File: config.mk
export PLATFORM = asap7
export DESIGN_NAME = alu_exec_stage
export DESIGN_NICKNAME = d
export VERILOG_FILES = /design/src/rtl/alu_exec_stage.sv
export SDC_FILE = /design/constraint.sdc
export NUM_CORES = 1
export LEC_CHECK = 0
export BUFFER_PORTS_ARGS = -buffer_cell BUFx2_ASAP7_75t_R
export CAP_MARGIN = 20
export CORE_ASPECT_RATIO = 1.25
export CORE_MARGIN = 1
export CORE_UTILIZATION = 60
export CORNER = WC
export CTS_BUF_LIST = BUFx4_ASAP7_75t_R BUFx8_ASAP7_75t_R BUFx16f_ASAP7_75t_R
export DETAILED_ROUTE_END_ITERATION = 16
export PLACE_DENSITY = 0.83
export SYNTH_ARGS = -nofsm -noshare
export SYNTH_HDL_FRONTEND = slang
export SYNTH_SLANG_ARGS = --single-unit
File: constraint.sdc
# times in ps, capacitances in fF
create_clock -name clk -period 960 [get_ports clk]
set_input_delay 144 -clock clk [delete_from_list [all_inputs] [get_ports clk]]
set_output_delay 144 -clock clk [all_outputs]
set_load 0.5 [all_outputs]
File: src/rtl/alu_exec_stage.sv
// ---------------------------------------------------------------------------
// alu_exec_stage
//   Execute stage of the MIPS-style pipeline. It combines three functions:
//   ALU-control decode, the ALU with its zero flag, and the branch-target
//   adder. All results are registered at the EX/MEM boundary, and a stall
//   holds them.
//
//   Optional feature macro: ALU_OVERFLOW_DETECT_EN
//     defined   -> ovf reports signed overflow of ADD / SUB
//     undefined -> ovf is tied to 0 and no overflow logic is built
//
//   Ports
//     clk        in   rising-edge clock
//     reset      in   asynchronous, active-high; clears every output register
//     stall      in   1 = hold all output registers (has priority over loads)
//     in_valid   in   operands/controls valid this cycle
//     aluOp      in   2b main-control op: 00 add, 01 sub, 10 R-type, 11 ori
//     func       in   6b instruction[5:0]
//     shamt      in   5b instruction[10:6]
//     entr1      in   WIDTH operand A (rs)
//     entr2      in   WIDTH operand B (rt or immediate)
//     pc_plus4   in   WIDTH PC+4 of this instruction
//     imm_ext    in   WIDTH sign-extended immediate
//     alu_ctrl   out  4b registered decoded ALU opcode
//     alu_result out  WIDTH registered ALU result
//     zero       out  registered (alu_result == 0)
//     branch_pc  out  WIDTH registered pc_plus4 + (imm_ext << 2)
//     out_valid  out  registered in_valid
//     ovf        out  registered signed overflow
// ---------------------------------------------------------------------------
module alu_exec_stage #(
    parameter int WIDTH = 32
) (
    input  logic             clk,
    input  logic             reset,
    input  logic             stall,
    input  logic             in_valid,
    input  logic [1:0]       aluOp,
    input  logic [5:0]       func,
    input  logic [4:0]       shamt,
    input  logic [WIDTH-1:0] entr1,
    input  logic [WIDTH-1:0] entr2,
    input  logic [WIDTH-1:0] pc_plus4,
    input  logic [WIDTH-1:0] imm_ext,
    output logic [3:0]       alu_ctrl,
    output logic [WIDTH-1:0] alu_result,
    output logic             zero,
    output logic [WIDTH-1:0] branch_pc,
    output logic             out_valid,
    output logic             ovf
);

    // ALU opcodes
    localparam logic [3:0] OP_AND  = 4'b0000;
    localparam logic [3:0] OP_OR   = 4'b0001;
    localparam logic [3:0] OP_ADD  = 4'b0010;
    localparam logic [3:0] OP_XOR  = 4'b0011;
    localparam logic [3:0] OP_SLL  = 4'b0100;
    localparam logic [3:0] OP_SRL  = 4'b0101;
    localparam logic [3:0] OP_SUB  = 4'b0110;
    localparam logic [3:0] OP_SLT  = 4'b0111;
    localparam logic [3:0] OP_SLTU = 4'b1000;
    localparam logic [3:0] OP_SRA  = 4'b1001;
    localparam logic [3:0] OP_NOR  = 4'b1100;
    localparam logic [3:0] OP_INV  = 4'b1111;

    // ------------------------------------------------------------------
    // ALU-control decode
    // ------------------------------------------------------------------
    logic [3:0] ctrl_d;

    always_comb begin
        ctrl_d = OP_INV;
        unique case (aluOp)
            2'b00: ctrl_d = OP_ADD;
            2'b01: ctrl_d = OP_SUB;
            2'b11: ctrl_d = OP_OR;
            2'b10: begin
                case (func)
                    6'b100000: ctrl_d = OP_ADD;
                    6'b100010: ctrl_d = OP_SUB;
                    6'b100100: ctrl_d = OP_AND;
                    6'b100101: ctrl_d = OP_OR;
                    6'b100110: ctrl_d = OP_XOR;
                    6'b100111: ctrl_d = OP_NOR;
                    6'b101010: ctrl_d = OP_SLT;
                    6'b101011: ctrl_d = OP_SLTU;
                    6'b000000: ctrl_d = OP_SLL;
                    6'b000010: ctrl_d = OP_SRL;
                    6'b000011: ctrl_d = OP_SRA;
                    default:   ctrl_d = OP_INV;
                endcase
            end
            default: ctrl_d = OP_INV;
        endcase
    end

    // ------------------------------------------------------------------
    // ALU datapath
    // ------------------------------------------------------------------
    logic [WIDTH-1:0] sum;
    logic [WIDTH-1:0] diff;
    logic             lt_s;
    logic             lt_u;
    logic [WIDTH-1:0] result_d;
    logic             zero_d;

    assign sum  = entr1 + entr2;
    assign diff = entr1 - entr2;
    assign lt_s = $signed(entr1) < $signed(entr2);
    assign lt_u = entr1 < entr2;

    always_comb begin
        result_d = '0;
        case (ctrl_d)
            OP_ADD:  result_d = sum;
            OP_SUB:  result_d = diff;
            OP_AND:  result_d = entr1 & entr2;
            OP_OR:   result_d = entr1 | entr2;
            OP_XOR:  result_d = entr1 ^ entr2;
            OP_NOR:  result_d = ~(entr1 | entr2);
            OP_SLT:  result_d = {{(WIDTH-1){1'b0}}, lt_s};
            OP_SLTU: result_d = {{(WIDTH-1){1'b0}}, lt_u};
            // Shifts operate on B (rt), amount from the instruction field
            OP_SLL:  result_d = entr2 << shamt;
            OP_SRL:  result_d = entr2 >> shamt;
            OP_SRA:  result_d = WIDTH'($signed(entr2) >>> shamt);
            default: result_d = '0;   // INVALID opcode yields 0 (and zero=1)
        endcase
    end

    assign zero_d = (result_d == '0);

    // ------------------------------------------------------------------
    // Overflow detect (optional)
    // ------------------------------------------------------------------
    logic ovf_d;

`ifdef ALU_OVERFLOW_DETECT_EN
    // ADD: operands share a sign, result sign differs.
    // SUB: operands differ in sign, result sign differs from A.
    always_comb begin
        ovf_d = 1'b0;
        case (ctrl_d)
            OP_ADD: ovf_d = (entr1[WIDTH-1] == entr2[WIDTH-1]) &&
                            (sum[WIDTH-1]   != entr1[WIDTH-1]);
            OP_SUB: ovf_d = (entr1[WIDTH-1] != entr2[WIDTH-1]) &&
                            (diff[WIDTH-1]  != entr1[WIDTH-1]);
            default: ovf_d = 1'b0;
        endcase
    end
`else
    assign ovf_d = 1'b0;
`endif

    // ------------------------------------------------------------------
    // Branch-target adder. The shift drops imm_ext's top two bits, which is
    // the same as appending 2'b00 to imm_ext[WIDTH-3:0]; carry-out discarded.
    // ------------------------------------------------------------------
    logic [WIDTH-1:0] branch_d;

    assign branch_d = pc_plus4 + (imm_ext << 2);

    // ------------------------------------------------------------------
    // EX/MEM output register. Data loads even when in_valid=0; consumers
    // qualify with out_valid. Stall holds everything.
    // ------------------------------------------------------------------
    logic [3:0]       ctrl_q;
    logic [WIDTH-1:0] result_q;
    logic             zero_q;
    logic [WIDTH-1:0] branch_q;
    logic             valid_q;
    logic             ovf_q;

    always_ff @(posedge clk or posedge reset) begin
        if (reset) begin
            ctrl_q   <= '0;
            result_q <= '0;
            zero_q   <= 1'b0;
            branch_q <= '0;
            valid_q  <= 1'b0;
            ovf_q    <= 1'b0;
        end else if (!stall) begin
            ctrl_q   <= ctrl_d;
            result_q <= result_d;
            zero_q   <= zero_d;
            branch_q <= branch_d;
            valid_q  <= in_valid;
            ovf_q    <= ovf_d;
        end
    end

    assign alu_ctrl   = ctrl_q;
    assign alu_result = result_q;
    assign zero       = zero_q;
    assign branch_pc  = branch_q;
    assign out_valid  = valid_q;
    assign ovf        = ovf_q;

endmodule

==> summary.md, run 1 <==
| Metric | Value |
|---|---|
| Largest family of logic cells by synthesized area | `compound AO/OA/AOI/OAI gates` |
| CP Buf/Inv Count | `2` |
| Pin count of the biggest net entering global routing | `73` |
| Worst path most repeated cell | `AND4x1` |
| WS Path Type | `in -> reg` |
| Starting density of the core | `60.7%` |
| Hold wc startpoint | `alu_result[13]` |
| Syn avg cell area | `0.111 um^2` |
| Overall via count from detail_route | `21600` |
| Status | `completed` |
| Clock buffer depth | `2` |
| Hold-fix buffers at CTS | `0` |
| Worst reg2reg path depth | `3` |
| FP Rows | `80` |
| Adder and majority gate portion of the synthesized area | `5.52%` |
| Stages on worst setup path | `14` |
| Share of cells above drive strength 1 | `50.1%` |
| Final GP Congestion | `0.688` |
| Area contributors post-synth | `DFFASRHQNx1, OA211x2, OA21x2` |
| Multi-input logic area | `180 um^2` |
| Worst setup startpoint | `func[5]` |
| Most common cell after layout, fill and taps aside | `BUFx2` |
| Clk slew on worst S/H paths | `21 ps` |
| Worst Hold Depth | `1` |
| Worst-Skew Late Latency | `76 ps` |
| R2R Setup Slk | `761 ps` |
| Min Tclk post-route | `876 ps` |
| Simple-Gate Fraction of Synth Area | `27.5%` |
| Post-synth top area cell | `DFFASRHQNx1` |
| Post CTS Setup Buffer Count | `0` |
| Total track usage | `16.9%` |
| RSZ-0062 raised after global routing | `false` |
| Drt wl/cell | `2.82 um` |
| Slew @ Worst Pin | `240 ps` |
| Number of fill cells | `2122` |
| Number of max-cap violations | `0` |
| DP HPWL | `5540 um` |
| Post-cts sizing count | `0` |
| Post-synth top area share | `11.7%` |
| Setup violations, final | `0` |
| Ports | `216` |
| DRT antenna net count | `0` |
| IO Port Bufs | `212` |
| Die height | `23.8 um` |
| WP data arrival | `920 ps` |
| Hold Path Sink | `alu_result[13]` |
| Layout Nets | `2373` |
| Clk_skew | `0 ps` |
| Clk sinks | `70` |
| Synth Flop Type | `DFFASRHQNx1` |
| Yosys cell types | `51` |
| Register area | `26.5 um^2` |
| Worst-path fanout max | `12` |
| DR iter-0 viols | `775` |
| Die W | `19.4 um` |
| Pleak | `2.52 uW` |
| XOR/XNOR Fraction of Synth Area | `7.55%` |
| CTS tree | `built` |
| GR Overflow Total | `0` |
| Reg2reg end | `branch_pc[15]` |
| Antenna cells | `0` |
| Maximum vdd drop | `0.000836 V` |
| Finished Core Util | `65.4%` |
| Worst path top cell family by delay | `simple AND/OR/NAND/NOR gates` |
| Max Fclk | `1140 MHz` |
| Max stage delay on crit path | `91 ps` |
| WP data required | `1004 ps` |
| Yosys reg bits | `70` |
| Cell Chain, Critical Path | `BUFx2 -> XOR2x2 -> OR5x1 -> OA21x2 -> AO32x1 -> NAND2x1 -> BUFx2 -> OR3x1 -> AND5x1 -> AO21x1 -> AND4x1 -> AND4x1 -> AND4x1 -> AO22x2` |
| Most frequent cells in the layout | `BUFx2, AO21x1, INVx1, AND2x2, OA211x2` |
| Final Hold Viols | `0` |
| CP Launch Type | `input pin` |
| Post-synth ARST share | `100%` |
| First-pass iteration count of the detailed router | `4` |
| Critical path capture point type | `register` |
| First-pass GRT wire length | `10000 um` |
| Core Region | `374 um^2` |
| Root Driver | `BUFx8` |
| H-Tree Depth | `3` |
| Vias in the first global route | `18900` |
| Hold WC Path Type | `reg -> reg` |
| Placed inst area | `243 um^2` |
| P&R area growth vs syn | `7.65%` |
| CP max stage cell | `OR5x1` |
| Part of the Yosys area used for sequential elements | `11.7%` |
| Total power | `386 uW` |
| Pins Over Slew Limit | `0` |
| Mapped Area | `227 um^2` |
| DR vias/cell | `9.04` |
| Die area | `461 um^2` |
| Finished Cell Area | `245 um^2` |
| Power density over the cells | `1580 nW/um^2` |
| Final WL | `6740 um` |
| CTS buffer count | `9` |
| Rel. slew slack | `24.9%` |
| Reg2Reg Launch Point | `branch_pc[15]` |
| Compound-Gate Fraction of Synth Area | `38.6%` |
| Cell count after synthesis | `2045` |
| Yosys warning count | `1` |
| DRC | `0` |
| Setup TNS | `0 ps` |
| Crit share post-route | `91.2%` |
-- synthesized netlist by cell type, types with 5 or more instances --
library cell    n
AOI211x1       12
NAND2x1       152
AOI21x1        32
OR2x2          65
AND2x2        165
OA221x2        10
OAI22x1         6
XNOR2x2        34
XOR2x2         73
AND5x1         12
OR3x1         101
AOI22x1        13
AO31x2         13
AO32x1         22
AND3x1         55
AO221x1        17
AO211x2        10
OR5x1          15
BUFx6f          5
NOR2x1         55
BUFx2         150
OA22x2          9
OA33x2         18
OA31x2          6
INVx1         177
AO21x1        177
OR4x1          31
DFFASRHQNx1    70
AOI221x1       18
AND4x1         25
MAJx2          91
AO22x1         20
BUFx3          13
OA21x2        158
OA211x2       164
OAI21x1        28
-- where the power goes --
part / switching [uW] / internal [uW] / leakage (uW) / total (uW)
registers: 4.31 / 73.7 / 0.177 / 78.2
clock network: 23.4 / 26.2 / 0.0343 / 49.6
logic: 129 / 127 / 2.31 / 258
total: 157 / 227 / 2.52 / 386
-- final cells by class --
cell class / instances / share of cell area, %
clock buffer: 9 / 0.643
clock inverter: 5 / 0.137
inverter: 177 / 3.21
multi-input combinational: 1627 / 73.6
sequential: 70 / 10.8
tap: 160 / 1.91
tie: 71 / 1.27
timing repair buffer: 269 / 8.41
-- flip-flops by register name, summed over array words and instances, names as in the netlist --
signal and flops:
alu_result 32, branch_pc 32, alu_ctrl 4, out_valid 1, zero 1
-- how the worst max path moves through the flow --
stage	to	slack (ps)
finish	zero	84
global route	zero	87
CTS	zero	103
detailed placement	zero	21
global placement	zero	29
floorplan	zero	130
-- per-stage QoR --
step           hold slack, ps  worst slack (ps)  instances
6_report                 83.5              84.0       2388
2_1_floorplan            79.6               130       2114
3_5_place_dp             83.9              20.8       2374
5_1_grt                  87.9              86.8       2388
3_3_place_gp             83.2              28.7       2374
4_1_cts                  83.8               103       2388
-- metal layers --
layer	track usage (%)	vias to the layer above	wire length, um
M1	-	7710	-
M2	36.3	11400	1920
M3	36.9	2219	3370
M4	3.20	273	1090
M5	5.35	10	341
M6	0.0398	4	11
M7	0.306	-	12
-- kinds of logic after synthesis --
kind of cell	after synthesis
XOR/XNOR	107
flip-flops	70
other	2
buffers and inverters	346
adder cells (fa/ha/maj)	94
AO/OA/AOI/OAI	738
AND/OR/NAND/NOR	688
Note: power is estimated with default switching activity, not from simulation.
==> run 2: changes to the inputs <==
==> constraint.sdc (replaced) <==
# times in ps, capacitances in fF
create_clock -name clk -period 960 [get_ports clk]
set_input_delay 96 -clock clk [delete_from_list [all_inputs] [get_ports clk]]
set_output_delay 96 -clock clk [all_outputs]
set_load 0.5 [all_outputs]
==> run 2 against run 1 <==
Die area unchanged. Fmax up 4.3%. Sequential share of layout area up 0.057 points. Cell area down 0.52%. Core utilization down 0.34 points. Routed wire length down 0.93%. Critical path depth unchanged. First-iteration DRC count down 16%. Sequential power about the same. Global-route usage down 0.099 points. Critical path type unchanged. Critical endpoint unchanged. Largest power group unchanged. Highest routed layer unchanged.
==> summary.md, run 2 (synthesized netlist as in run 1, its figures left out) <==
| Metric | Value |
|---|---|
| Status | `completed` |
| DR iter-0 viols | `653 (-16%)` |
| Post-cts sizing count | `0 (unchanged)` |
| Max Fclk | `1190 MHz (+4.3%)` |
| Overall via count from detail_route | `21300 (-1.1%)` |
| Hold WS | `50.2 ps (-33.3 ps)` |
| Hold WC Path Type | `in -> reg` |
| Crit share post-route | `87.5% (-3.8 points)` |
| Number of max-cap violations | `0 (unchanged)` |
| CTS tree | `built` |
| Hold-fix buffers at CTS | `0 (unchanged)` |
| Setup TNS | `0 ps (unchanged)` |
| Number of fill cells | `2078 (-2.1%)` |
| WL M2 | `1950 um (+1.7%)` |
| WL M3 | `3270 um (-3.1%)` |
| Worst reg2reg path depth | `3 (unchanged)` |
| Setup violations, final | `0 (unchanged)` |
| Maximum vdd drop | `0.000802 V (-4.1%)` |
| Global routing's busiest layer | `M3` |
| Post CTS Setup Buffer Count | `0 (unchanged)` |
| Critical path capture point type | `register` |
| Starting density of the core | `60.7% (unchanged)` |
| Reg power frac | `20.1% (-0.2 points)` |
| FP Rows | `80 (unchanged)` |
| DP HPWL | `5430 um (-2.0%)` |
| Vias in the first global route | `18600 (-1.1%)` |
| P&R area growth vs syn | `7.09%` |
| Clk sinks | `70 (unchanged)` |
| Share of cells above drive strength 1 | `49.8% (-0.36 points)` |
| Core Region | `374 um^2 (unchanged)` |
| Power density over the cells | `1600 nW/um^2 (+1.4%)` |
| DRC | `0 (unchanged)` |
| Root Driver | `BUFx8` |
| Pins Over Slew Limit | `0 (unchanged)` |
| DR WL M4 | `1040 um (-4.2%)` |
| Antenna cells | `0 (unchanged)` |
| GR Util M3 | `35.5% (-1.4 points)` |
| H-Tree Depth | `3 (unchanged)` |
| Ports | `216 (unchanged)` |
| Rel. slew slack | `15.9% (-9.0 points)` |
| Drt wl/cell | `2.81 um (-0.27%)` |
| Sw Share | `40.5% (-0.10 points)` |
| DRT antenna net count | `0 (unchanged)` |
| Final Hold Viols | `0 (unchanged)` |
| Layout Nets | `2355 (-0.76%)` |
| Clk_skew | `0 ps (unchanged)` |
| Most frequent cells in the layout | `BUFx2, AO21x1, INVx1, AND2x2, OA211x2` |
| DR vias/cell | `9.00 (-0.41%)` |
| Logic pwr share | `65.8% (-1.1 points)` |
| Pin count of the biggest net entering global routing | `67 (-8.2%)` |
| Total track usage | `16.8% (-0.099 points)` |
| Worst-Skew Late Latency | `77 ps (about the same)` |
| M4 usage in global routing | `4.28% (+1.1 points)` |
| Clock buffer depth | `2 (unchanged)` |
| Final GP Congestion | `0.688 (about the same)` |
| Clock power frac | `14.1% (+1.2 points)` |
| First-pass GRT wire length | `9950 um (-0.65%)` |
| Die height | `23.8 um (unchanged)` |
| Min Tclk post-route | `840 ps (-36.3 ps)` |
| WP data arrival | `887 ps (-33 ps)` |
| WP data required | `1007 ps (+3 ps)` |
| First-pass iteration count of the detailed router | `5 (+1)` |
| RSZ-0062 raised after global routing | `false` |
| WS Path Type | `in -> reg` |
| Most common cell after layout, fill and taps aside | `BUFx2` |
| CP Launch Type | `input pin` |
| Die W | `19.4 um (unchanged)` |
| Pleak | `2.50 uW (-0.87%)` |
| IO Port Bufs | `212 (unchanged)` |
| Worst-path fanout max | `11 (-1)` |
| Die area | `461 um^2 (unchanged)` |
| NetSw | `158 uW (+0.59%)` |
| Routing usage on M2 | `35.4% (-0.95 points)` |
| Slew @ Worst Pin | `269 ps (+28.7 ps)` |
| Clk slew on worst S/H paths | `21 ps (about the same)` |
| Worst Hold Depth | `2 (+1)` |
| Pint | `229 uW (+1.0%)` |
| GR Overflow Total | `0 (unchanged)` |
| Final WL | `6680 um (-0.93%)` |
| CTS buffer count | `9 (unchanged)` |
## run 2: metal layers
metal / up-vias / part of all wire, %
M1: 7676 / -
M2: 11300 / 29
M3: 2102 / 49
M4: 292 / 16
M5: 10 / 6.1
M6: 4 / 0.15
M7: - / 0.090
## run 2: per-stage QoR
stage                     setup slack, ps  area [um^2]  instances  power [uW]  util (%)
after CTS                             131          243       2372         387      65.0
after detailed placement             47.3          241       2356         332      64.4
after floorplan                       178          230       2114         285         -
after global routing                  116          243       2372         402      65.0
after global placement               52.2          241       2356         329      64.4
final                                 120          243       2372         389      65.0
## run 2: worst paths after layout
kind | from | endpoint | slack (ps)
hold reg to reg | alu_result[7] | alu_result[7] | 85
max in group asynchronous | reset | branch_pc[27] | 709
hold / removal | pc_plus4[0] | branch_pc[0] | 50
setup reg to reg | branch_pc[16] | branch_pc[16] | 762
setup / recovery | func[5] | zero | 120
min in group asynchronous | reset | branch_pc[10] | 52
## run 2: power groups by stage
stage | logic (uW) | registers (uW) | clock network [uW]
detailed placement | 252 | 79.5 | 0
CTS | 253 | 78.2 | 55.5
finish | 256 | 78.2 | 55.0
floorplan | 205 | 79.1 | 0
global route | 265 | 78.7 | 58.0
global placement | 250 | 79.2 | 0
## run 2: final cells by class
class | count | area, um^2 | share of cell area, %
Clock buffer | 10 | 1.75 | 0.719
Clock inverter | 6 | 0.437 | 0.180
Inverter | 177 | 7.86 | 3.23
Multi-Input combinational cell | 1627 | 180 | 74.0
Sequential cell | 70 | 26.5 | 10.9
Tap cell | 160 | 4.67 | 1.92
Tie cell | 71 | 3.11 | 1.28
Timing Repair Buffer | 251 | 19.0 | 7.82
## run 2: worst max-delay path: stages
cell	delay [ps]
BUFx2	37
XOR2x2	47
OR5x1	89
OAI21x1	28
OA31x2	73
AO211x2	83
BUFx2	69
OA33x2	51
OA22x2	32
OA211x2	46
AND5x1	65
AND5x1	65
AND5x1	65
AO22x2	33
==> run 3: changes to the inputs <==
- MAX_ROUTING_LAYER: unset -> M5
==> run 3 against run 2 <==
Critical path type unchanged. Flip-flop and latch count unchanged. Cell area unchanged. Combinational power hardly changed. Sequential share of layout area did not move. Clock skew stayed put. Non-clock buffer count did not move. Worst hold slack about the same. Core utilization stayed put. Power barely moved. Sequential power hardly changed. Final cell count unchanged. Highest routed layer is now M5. Critical path depth did not move.
==> summary.md, run 3 (synthesized netlist as in run 1, its figures left out) <==
| Metric | Value |
|---|---|
| DR iter-0 viols | `743 (+14%)` |
| Most frequent cells in the layout | `BUFx2, AO21x1, INVx1, AND2x2, OA211x2` |
| Stages on worst setup path | `14 (unchanged)` |
| Cell Chain, Critical Path | `BUFx2 -> XOR2x2 -> OR5x1 -> OAI21x1 -> OA31x2 -> AO211x2 -> BUFx2 -> OA33x2 -> OA22x2 -> OA211x2 -> AND5x1 -> AND5x1 -> AND5x1 -> AO22x2` |
| Clk slew on worst S/H paths | `22 ps (about the same)` |
| Worst-path fanout max | `11 (unchanged)` |
| Reg2Reg Launch Point | `branch_pc[7]` |
| WP data required | `1005 ps (-3 ps)` |
| Max Fclk | `1180 MHz (-0.99%)` |
| Crit share post-route | `88.3% (+0.88 points)` |
| IO Port Bufs | `212 (unchanged)` |
| Die W | `19.4 um (unchanged)` |
| Root Driver | `BUFx8` |
| FP Rows | `80 (unchanged)` |
| Die height | `23.8 um (unchanged)` |
| Starting density of the core | `60.7% (unchanged)` |
| Final Hold Viols | `0 (unchanged)` |
| Hold WS | `50.3 ps (+0.0374 ps)` |
| Worst path top cell family by delay | `compound AO/OA/AOI/OAI gates` |
| Core Region | `374 um^2 (unchanged)` |
| P&R area growth vs syn | `7.09% (unchanged)` |
| Ports | `216 (unchanged)` |
| Layout Nets | `2355 (unchanged)` |
| Min Tclk post-route | `848 ps (+8.41 ps)` |
| Hold wc startpoint | `pc_plus4[1]` |
| Post CTS Setup Buffer Count | `0 (unchanged)` |
| Power density over the cells | `1600 nW/um^2 (about the same)` |
| Drt wl/cell | `2.82 um (+0.10%)` |
| Number of fill cells | `2113 (+1.7%)` |
| Post-cts sizing count | `0 (unchanged)` |
| Final GP Congestion | `0.777 (+13%)` |
| Status | `completed` |
| Worst reg2reg path depth | `3 (unchanged)` |
| Number of max-cap violations | `0 (unchanged)` |
| Rel. slew slack | `16.6% (+0.69 points)` |
| Total track usage | `21.9% (+5.1 points)` |
| Critical path capture point type | `register` |
| CP Buf/Inv Count | `2 (unchanged)` |
| Pin count of the biggest net entering global routing | `67 (unchanged)` |
| CTS tree | `built` |
| First-pass GRT wire length | `9930 um (-0.23%)` |
| Slack of the critical path | `112 ps (-8.41 ps)` |
| Hold-fix buffers at CTS | `0 (unchanged)` |
| CTS buffer count | `9 (unchanged)` |
| WS Path Type | `in -> reg` |
| Vias in the first global route | `18800 (+0.80%)` |
| First-pass iteration count of the detailed router | `4 (-1)` |
| Most common cell after layout, fill and taps aside | `BUFx2` |
| CP max stage cell | `OR5x1` |
| Setup violations, final | `0 (unchanged)` |
| Antenna cells | `0 (unchanged)` |
| GR Overflow Total | `0 (unchanged)` |
| WP data arrival | `893 ps (+6 ps)` |
| Clock buffer depth | `2 (unchanged)` |
| Overall via count from detail_route | `21400 (+0.39%)` |
| Pins Over Slew Limit | `0 (unchanged)` |
| Max stage delay on crit path | `91 ps (+2 ps)` |
| RSZ-0062 raised after global routing | `false` |
| Die area | `461 um^2 (unchanged)` |
| Clk sinks | `70 (unchanged)` |
| Final WL | `6680 um (+0.10%)` |
| DRC | `0 (unchanged)` |
| Worst-Skew Late Latency | `77 ps (about the same)` |
| Finished Cell Area | `243 um^2 (unchanged)` |
| Share of cells above drive strength 1 | `49.8% (unchanged)` |
| Placed inst area | `241 um^2 (unchanged)` |
| Pleak | `2.50 uW (unchanged)` |
| Worst Hold Depth | `2 (unchanged)` |
| Place WS | `46.7 ps (-0.605 ps)` |
| DP HPWL | `5440 um (+0.14%)` |
| Clk_skew | `0 ps (unchanged)` |
| CP Launch Type | `input pin` |
| Maximum vdd drop | `0.00110 V (+37%)` |
| H-Tree Depth | `3 (unchanged)` |
| R2R Setup Slk | `764 ps (+2 ps)` |
| Worst path most repeated cell | `AND5x1` |
| Worst setup startpoint | `func[5]` |
| Setup TNS | `0 ps (unchanged)` |
| Slew @ Worst Pin | `267 ps (-2.20 ps)` |
| DRT antenna net count | `0 (unchanged)` |
| DR vias/cell | `9.04 (+0.39%)` |
| Hold WC Path Type | `in -> reg` |
[run 3: cell counts in the layout (fill, tap and decap cells not counted)]
No cell type changed its count.
[run 3: worst reg2reg max path, stage by stage (launching register included)]
cell and delay (ps):
DFFASRHQNx1 87, INVx1 25, AND2x2 33, AO21x1 25
[run 3: layout make-up]
| type | instances | area [um^2] | share of cell area [%] |
|---|---|---|---|
| Timing Repair Buffer | 251 | 19.0 | 7.82 |
| Clock inverter | 6 | 0.437 | 0.180 |
| Multi-Input combinational cell | 1627 | 180 | 74.0 |
| Tap cell | 160 | 4.67 | 1.92 |
| Inverter | 177 | 7.86 | 3.23 |
| Clock buffer | 10 | 1.75 | 0.719 |
| Sequential cell | 70 | 26.5 | 10.9 |
| Tie cell | 71 | 3.11 | 1.28 |
[run 3: through the flow]
step | utilization [%] | power [uW] | std cells
floorplan | - | 285 | 2114
finish | 65.0 | 389 | 2372
global placement | 64.4 | 329 | 2356
CTS | 65.0 | 387 | 2372
detailed placement | 64.4 | 332 | 2356
global route | 65.0 | 401 | 2372
[run 3: final timing paths]
| path | to |
|---|---|
| max | zero |
| min | branch_pc[1] |
| max in group asynchronous | branch_pc[24] |
| min in group asynchronous | branch_pc[10] |
| min reg2reg | alu_result[13] |
| max reg2reg | branch_pc[7] |
[run 3: metal layers]
layer	vias to the layer above	track usage (%)	wire (um)
M1	7676	-	-
M2	11400	35.0	1980
M3	2063	35.8	3290
M4	327	4.23	1000
M5	0	6.66	409
M6	0	-	0
M7	-	-	0
[run 3: power breakdown]
group / internal, uW / switching, uW / total, uW / leakage (uW)
combinational: 126 / 129 / 257 / 2.28
clock: 29.4 / 24.8 / 54.2 / 0.0394
sequential: 73.7 / 4.32 / 78.2 / 0.177
total: 229 / 158 / 389 / 2.50
